--- src/rtl/inst_rom_arbiter.sv ---
`default_nettype none
// ============================================================================
// Module      : inst_rom_arbiter
// Description : Round-robin, burst-bounded arbiter sharing one synchronous
//               instruction ROM between CPU fetch (port 0) and a debug/loader
//               master (port 1).
// Revision    : 1.0 - initial release
// ============================================================================
module inst_rom_arbiter #(
    parameter int ADDR_W    = 32,
    parameter int DATA_W    = 32,
    parameter int MAX_BURST = 4
) (
    input  logic              clk,
    input  logic              rst,
    input  logic              m0_req_in,
    input  logic [ADDR_W-1:0] m0_addr_in,
    output logic              m0_gnt_out,
    output logic              m0_rvalid_out,
    input  logic              m1_req_in,
    input  logic [ADDR_W-1:0] m1_addr_in,
    output logic              m1_gnt_out,
    output logic              m1_rvalid_out,
    output logic [DATA_W-1:0] rdata_out,
    output logic              rom_en_out,
    output logic [ADDR_W-1:0] rom_addr_out,
    input  logic [DATA_W-1:0] rom_data_in
);

    localparam int                 c_BCNT_W     = $clog2(MAX_BURST + 1);
    localparam logic [c_BCNT_W-1:0] c_BURST_LAST = c_BCNT_W'(MAX_BURST - 1);
    localparam logic [c_BCNT_W-1:0] c_BCNT_ONE   = c_BCNT_W'(1);

    typedef enum logic [1:0] {
        OWN_NONE = 2'd0,
        OWN_P0   = 2'd1,
        OWN_P1   = 2'd2
    } owner_t;

    owner_t              r_owner;
    owner_t              w_owner_nxt;
    logic [c_BCNT_W-1:0] r_bcnt;
    logic [c_BCNT_W-1:0] w_bcnt_nxt;
    logic                r_last;        // 0: port 0 granted last, 1: port 1
    logic                r_m0_rvalid;
    logic                r_m1_rvalid;
    logic                w_gnt0;
    logic                w_gnt1;

    always_ff @(posedge clk or posedge rst) begin
        if (rst) begin
            r_owner     <= OWN_NONE;
            r_bcnt      <= '0;
            r_last      <= 1'b1;
            r_m0_rvalid <= 1'b0;
            r_m1_rvalid <= 1'b0;
        end else begin
            r_owner     <= w_owner_nxt;
            r_bcnt      <= w_bcnt_nxt;
            r_m0_rvalid <= w_gnt0;
            r_m1_rvalid <= w_gnt1;
            if (w_gnt0) begin
                r_last <= 1'b0;
            end else if (w_gnt1) begin
                r_last <= 1'b1;
            end
        end
    end

    // The burst counter only advances under contention; any uncontended
    // grant or idle cycle restarts the burst window.
    always_comb begin
        w_gnt0      = 1'b0;
        w_gnt1      = 1'b0;
        w_owner_nxt = OWN_NONE;
        w_bcnt_nxt  = '0;
        if (m0_req_in && m1_req_in) begin
            case (r_owner)
                OWN_P0: begin
                    if (r_bcnt < c_BURST_LAST) begin
                        w_gnt0      = 1'b1;
                        w_owner_nxt = OWN_P0;
                        w_bcnt_nxt  = r_bcnt + c_BCNT_ONE;
                    end else begin
                        w_gnt1      = 1'b1;
                        w_owner_nxt = OWN_P1;
                    end
                end
                OWN_P1: begin
                    if (r_bcnt < c_BURST_LAST) begin
                        w_gnt1      = 1'b1;
                        w_owner_nxt = OWN_P1;
                        w_bcnt_nxt  = r_bcnt + c_BCNT_ONE;
                    end else begin
                        w_gnt0      = 1'b1;
                        w_owner_nxt = OWN_P0;
                    end
                end
                default: begin
                    if (r_last) begin
                        w_gnt0      = 1'b1;
                        w_owner_nxt = OWN_P0;
                    end else begin
                        w_gnt1      = 1'b1;
                        w_owner_nxt = OWN_P1;
                    end
                end
            endcase
        end else if (m0_req_in) begin
            w_gnt0      = 1'b1;
            w_owner_nxt = OWN_P0;
        end else if (m1_req_in) begin
            w_gnt1      = 1'b1;
            w_owner_nxt = OWN_P1;
        end
    end

    // Outputs are forced quiet for the whole time reset is high, not just at edges.
    assign m0_gnt_out    = w_gnt0 & ~rst;
    assign m1_gnt_out    = w_gnt1 & ~rst;
    assign rom_en_out    = m0_gnt_out | m1_gnt_out;
    assign rom_addr_out  = m0_gnt_out ? m0_addr_in :
                           m1_gnt_out ? m1_addr_in : '0;
    assign m0_rvalid_out = r_m0_rvalid;
    assign m1_rvalid_out = r_m1_rvalid;
    assign rdata_out     = rom_data_in;

endmodule
`default_nettype wire

--- config.mk ---
export PLATFORM = asap7
export DESIGN_NAME = inst_rom_arbiter
export DESIGN_NICKNAME = d
export VERILOG_FILES = /design/src/rtl/inst_rom_arbiter.sv
export SDC_FILE = /design/constraint.sdc
export NUM_CORES = 1
export LEC_CHECK = 0
export ABC_AREA = 1
export BUFFER_PORTS_ARGS = -buffer_cell BUFx2_ASAP7_75t_R
export CORE_AREA = 1 1 9.4 8
export CORNER = TC
export DETAILED_ROUTE_END_ITERATION = 8
export DIE_AREA = 0 0 10.4 9
export PLACE_DENSITY = 0.95
export SETUP_SLACK_MARGIN = 20.0
export SLEW_MARGIN = 25
export SYNTH_ARGS = -nofsm -noshare
export SYNTH_HDL_FRONTEND = slang
export SYNTH_SLANG_ARGS = --single-unit
--- constraint.sdc ---
# times in ps, capacitances in fF
create_clock -name clk -period 500 [get_ports clk]
set_input_delay 100 -clock clk [delete_from_list [all_inputs] [get_ports clk]]
set_output_delay 100 -clock clk [all_outputs]
set_load 2 [all_outputs]
==> results.py, run 1 <==
metrics = {
    "worst_setup_path": {
        "cp_cell_sequence": "INVx4 > NOR2x2 > AND2x2 > NOR2x1 > AOI21x1 > BUFx6f > NAND3x1 > NAND2x2 > BUFx2",
        "critPathBufInv": 3,
        "r2r-end": "r_last$_DFFE_PP1P_",
        "arrival_ps": 348,
        "path_max_fanout": 34,
        "reg2regPathDepth": 7,
        "crit_path_end_kind": "primary output",
        "cp_slowest_stage_delay_ps": 82,
        "r2r_setup_slack_ps": 238,
        "crit_type": "register to primary output",
        "reg2reg_from": "m1_rvalid_out$_DFF_PP0_",
        "critPathLaunchType": "register",
        "cp.required_ps": 400,
        "crit_family": "simple AND/OR/NAND/NOR gates",
        "crit_slowest_cell": "DFFASRHQNx1",
    },
    "sta": {
        "rsz0062_at_grt": "no",
        "tightest_slew_ps": 112,
        "fin_skew_ps": 2.09,
        "maxSlewViolCount": 0,
        "tns_ps": 0,
        "relSlewSlack": 0.649,
        "max_freq_ghz": 2.23,
        "post-route-min-period_ps": 448,
        "finalSetupViolCount": 0,
        "finalCritPeriodShare": 0.895,
        "hold_violations": 0,
    },
    "logic_synthesis": {
        "synth.most_common_cell": "NAND3x1",
        "ys_warn_count": 1,
        "synth.top_cell.area_share": 0.427,
        "syn-cell-area_um2": 24.0,
        "postSynth.topFlopCell": "DFFASRHQNx1",
        "synth-adder-area-share": 0,
        "synthArstFlopShare": 1.00,
        "synthTopCellsByArea": "NAND3x1, NAND2x2, BUFx2",
        "postSynthAreaPerCell_um2": 0.134,
        "synth_cell_type_count": 22,
        "synth_comb_area_leader": "simple AND/OR/NAND/NOR gates",
        "synth-xor-area-share": 0.00728,
        "synth_common_cells": "NAND3x1, BUFx2, NAND2x2",
        "syn_inst": 179,
        "yosys.area.top_type": "NAND3x1",
        "synthSimpleGateAreaFrac": 0.666,
        "ys_ff_latch": 5,
        "synth-compound-area-share": 0.0285,
        "ys_seq_area_frac": 0.0789,
    },
    "global_route": {
        "grtUsageTotal": 0.0658,
        "grt_pass1_wl_um": 816,
        "grt_max_degree": 35,
        "grt_pass1_vias": 1893,
        "grt-ovfl-total": 0,
    },
    "cts": {
        "h-tree-depth": 1,
        "cts.path.max_buffers": 2,
        "cts_sinks": 5,
        "post-cts-setup-buffers": 0,
        "cts_tree": "done",
        "cts_inserted_buffers": 3,
        "clk_latency_ps": 36,
        "holdBufCountCts": 0,
        "clockRootBuffer": "BUFx2",
        "post_cts_resized": 0,
        "clkTransAtPathRegs_ps": 13,
    },
    "floorplan": {
        "design.core.area_um2": 56.5,
        "rows": 25,
        "fp.dieW_um": 10.4,
        "io_pins": 169,
        "fp.dieArea_um2": 93.6,
        "start_util": 0.425,
        "die_y_um": 9,
    },
    "cells_and_area": {
        "regArea_um2": 1.90,
        "nets": 350,
        "multi_input_area_um2": 16.9,
        "nFillCells": 295,
        "antenna_cells": 0,
        "drive_above_1_share": 0.602,
        "syn_to_final_growth_pct": 23.1,
    },
    "run": {
        "maxCapViolations": 0,
    },
    "placement": {
        "hpwl_um": 432,
        "place_congestion": 0.518,
        "port_buffers": 104,
    },
    "power_and_ir_drop": {
        "p_leak_uw": 0.0224,
        "switching_share": 0.466,
        "p_sw_uw": 42.8,
        "total_power_uw": 91.9,
        "p_int_uw": 49.0,
        "p_seq_frac": 0.125,
        "ir_drop_v": 0.000709,
        "clockPowerShare": 0.213,
        "p_comb_frac": 0.662,
        "power_density_nw_per_um2": 3110,
    },
    "route": {
        "ant_nets": 0,
        "wire_per_inst_um": 1.67,
        "drt_iter0_markers": 44,
        "dr.pass1.iters": 2,
        "vias_per_cell": 5.84,
        "drc_errors": 0,
        "vias": 1745,
        "wirelength_um": 498,
    },
    "hold_path": {
        "hp-start": "r_last$_DFFE_PP1P_",
        "min-delay-path-class": "register to register",
        "whs_path_depth": 1,
        "holdPathEnd": "r_last$_DFFE_PP1P_",
    },
    "status": {
        "status": "completed",
    },
}
[routing by layer]
layer  GRT usage  vias to the layer above  routed length, um
M7             0                        -                  0
M6       0.00895                        0                  4
M5        0.0378                       28                 50
M4        0.0419                       74                 82
M3         0.117                      131                209
M2         0.124                      827                151
M1             -                      685                  -
[power groups by stage]
stage,Clock (uW),Sequential [uW],Combinational [uW]
after floorplan,0,11.5,53.8
after CTS,19.7,11.5,61.5
final,19.6,11.5,60.8
after global routing,20.2,11.5,63.5
after detailed placement,0,11.6,61.4
after global placement,0,11.5,60.6
[layout make-up]
type,instances,share of cell area
Timing Repair Buffer,109,0.279
Tap cell,50,0.0493
Tie cell,5,0.00740
Clock buffer,4,0.0143
Sequential cell,5,0.0641
Inverter,8,0.0153
Multi-Input combinational cell,118,0.571
[cell families after synthesis]
| kind of cell | after synthesis |
|---|---|
| compound gates | 6 |
| buf+inv | 55 |
| xor+xnor | 1 |
| other cells | 1 |
| simple gates | 111 |
| flops | 5 |
[worst reg2reg max path, delay by kind of cell (launching register included)]
kind	cells	stage delay [ps]
AND/OR/NAND/NOR	3	52
AO/OA/AOI/OAI	2	50
buffers and inverters	2	58
flip-flops	1	82
[metrics by stage]
stage          instances  worst slack [ps]  cell area (um2)  hold slack, ps  utilization
3_3_place_gp         295               113             29.1            58.1        0.516
4_1_cts              299              63.3             29.6            59.0        0.523
3_5_place_dp         295               104             29.1            59.6        0.516
5_1_grt              299              51.7             29.6            60.5        0.523
6_report             299              52.5             29.6            59.1        0.523
2_1_floorplan        183               158             24.2            56.0            -
[worst max path at each step]
stage / from / to / slack (ps) / cells after the start
floorplan: r_owner[0]$_DFF_PP0_ / rom_addr_out[10] / 158 / 8
global placement: r_owner[0]$_DFF_PP0_ / rom_addr_out[8] / 113 / 8
detailed placement: r_owner[0]$_DFF_PP0_ / rom_addr_out[13] / 104 / 8
CTS: r_owner[0]$_DFF_PP0_ / rom_addr_out[13] / 63 / 8
global route: r_owner[0]$_DFF_PP0_ / rom_addr_out[6] / 52 / 8
finish: m1_rvalid_out$_DFF_PP0_ / rom_addr_out[20] / 52 / 9
[cells in the final DEF (no fill, tap or decap)]
master	count
NAND2x2	27
NOR2x2	1
OA21x2	1
BUFx6f	2
INVx1	4
DFFASRHQNx1	5
INVx3	1
XNOR2x1	1
TIEHIx1	5
AOI21x1	3
NAND3x1	64
OR3x1	1
NOR2x1	5
INVx2	2
BUFx2	107
INVx4	1
AND2x2	4
BUFx3	2
BUFx10	2
OAI21x1	2
NAND2x1	8
AND3x1	1
[state kept, by name, summed over array words and instances, names as in the netlist]
register and cells:
m1_rvalid_out 1, r_bcnt 2, r_last 1, r_owner 1
No activity file was read; power rests on OpenSTA's default activity.
==> run 2: changes to the inputs <==
Settings changed: CORE_AREA 1 1 9.4 8 to 1 1 9.7 8.2, CTS_CLUSTER_DIAMETER set to 10, DIE_AREA 0 0 10.4 9 to 0 0 10.7 9.2, PLACE_DENSITY 0.95 to 0.93.
Clock period 500 ps to 430 ps, I/O delays scaled along.
==> results.py, run 2 (synthesis gave the netlist of run 1 again) <==
metrics = {
    "status": {
        "status": "completed",
    },
    "sta": {
        "fin_skew_ps": 1.39,
        "tns_ps": 0,
        "hold_violations": 0,
        "finalSetupViolCount": 0,
        "maxSlewViolCount": 0,
        "finalCritPeriodShare": 0.929,
        "rsz0062_at_grt": "yes",
        "max_freq_ghz": 2.50,
        "relSlewSlack": 0.717,
        "post-route-min-period_ps": 399,
        "tightest_slew_ps": 90.6,
    },
    "floorplan": {
        "io_pins": 169,
        "start_util": 0.396,
        "fp.dieArea_um2": 98.4,
        "design.core.area_um2": 60.7,
        "fp.dieW_um": 10.7,
        "rows": 26,
        "die_y_um": 9.20,
    },
    "route": {
        "wire_per_inst_um": 1.69,
        "wirelength_um": 520,
        "vias": 1792,
        "drt_iter0_markers": 56,
        "dr.pass1.iters": 2,
        "ant_nets": 0,
        "vias_per_cell": 5.82,
        "drc_errors": 0,
    },
    "worst_setup_path": {
        "cp-endpoint": "rom_addr_out[30]",
        "crit_type": "register to primary output",
        "crit_path_start": "r_owner[0]$_DFF_PP0_",
        "cp.required_ps": 344,
        "path_max_fanout": 11,
        "reg2regPathDepth": 7,
        "r2r-end": "r_last$_DFFE_PP1P_",
        "reg2reg_from": "r_owner[0]$_DFF_PP0_",
        "arrival_ps": 314,
        "r2r_setup_slack_ps": 182,
        "critPathLaunchType": "register",
        "crit_path_end_kind": "primary output",
    },
    "cts": {
        "h-tree-depth": 1,
        "clockRootBuffer": "BUFx2",
        "clkTransAtPathRegs_ps": 11,
        "holdBufCountCts": 0,
        "cts_sinks": 5,
        "clk_latency_ps": 35,
        "cts.path.max_buffers": 2,
        "cts_tree": "done",
        "cts_inserted_buffers": 3,
    },
    "global_route": {
        "grt_max_degree": 22,
        "gr-usage-m3": 0.110,
        "grt-ovfl-total": 0,
        "globalRoutem2Util": 0.126,
        "grt_pass1_wl_um": 805,
        "grt_pass1_vias": 1790,
        "busiest_layer": "M2",
        "grtUsageTotal": 0.0622,
        "gr-usage-m4": 0.0301,
    },
    "placement": {
        "place_congestion": 0.534,
        "port_buffers": 104,
        "hpwl_um": 450,
        "post_dp_cell_area_um2": 29.7,
    },
    "cells_and_area": {
        "antenna_cells": 0,
        "largest_reg_flops": 2,
        "top_register": "r_bcnt",
        "final_area_um2": 30.4,
        "final_cell_mix": "BUFx2, NAND3x1, NAND2x2",
        "nets": 357,
        "nFillCells": 307,
        "drive_above_1_share": 0.613,
        "syn_to_final_growth_pct": 26.6,
        "final_common_cell": "BUFx2",
    },
    "power_and_ir_drop": {
        "ir_drop_v": 0.000843,
        "p_leak_uw": 0.0235,
        "power_density_nw_per_um2": 3380,
    },
    "run": {
        "maxCapViolations": 0,
    },
    "hold_path": {
        "min-delay-path-class": "register to register",
    },
}
## run 2: cell count changes in the layout (fill, tap and decap cells not counted)
cell    before  now
BUFx10       2    1
BUFx2      107  108
BUFx3        2    3
BUFx4f       0    1
BUFx6f       2    7
## run 2: stage by stage
stage               hold slack (ps)  power, uW   util  cells  setup WS [ps]
floorplan                      56.0       75.8      -    183            102
global placement               57.9       85.7  0.490    301           63.3
detailed placement             58.7       86.6  0.490    301           59.5
CTS                            58.3        102  0.495    305           21.6
global route                   61.5        107  0.502    308           19.5
finish                         57.9        103  0.502    308           30.5
## run 2: power by group
part	internal (uW)	switching, uW
Clock	9.29	5.42
Combinational	32.0	43.0
Sequential	11.4	1.66
Total	52.7	50.0
## run 2: layout make-up
type	instances	area, um2	share of cell area
Timing Repair Buffer	116	9.19	0.302
Multi-Input combinational cell	118	16.9	0.554
Clock buffer	4	0.292	0.00958
Sequential cell	5	1.90	0.0623
Tie cell	5	0.219	0.00719
Tap cell	52	1.52	0.0498
Inverter	8	0.452	0.0149
## run 2: per-layer routing
layer,up-vias,wire [um]
M5,16,52
M2,849,164
M7,-,0
M1,699,-
M4,94,77
M6,0,1
M3,134,224
## run 2: how the worst min path moves through the flow
| stage | endpoint | slack (ps) | start | cells past startpoint |
|---|---|---|---|---|
| floorplan | r_last$_DFFE_PP1P_ | 56 | r_last$_DFFE_PP1P_ | 1 |
| global placement | r_last$_DFFE_PP1P_ | 58 | r_last$_DFFE_PP1P_ | 1 |
| global route | r_last$_DFFE_PP1P_ | 62 | r_last$_DFFE_PP1P_ | 1 |
| finish | r_last$_DFFE_PP1P_ | 58 | r_last$_DFFE_PP1P_ | 1 |
| CTS | r_last$_DFFE_PP1P_ | 58 | r_last$_DFFE_PP1P_ | 1 |
| detailed placement | r_last$_DFFE_PP1P_ | 59 | r_last$_DFFE_PP1P_ | 1 |
## run 2: repair_timing
item,in CTS,in global routing
setup buffers,0,2
endpoints found under the setup margin,3,33
pin swaps,0,1
gates resized for setup,1,4
gates cloned,0,1
## run 2: critical path, cell delays in order (launching register included)
cell	delay (ps)
DFFASRHQNx1	77
BUFx3	32
NOR2x2	12
AND2x2	21
NOR2x1	12
AOI21x1	27
BUFx10	37
NAND3x1	16
NAND2x2	16
BUFx2	22
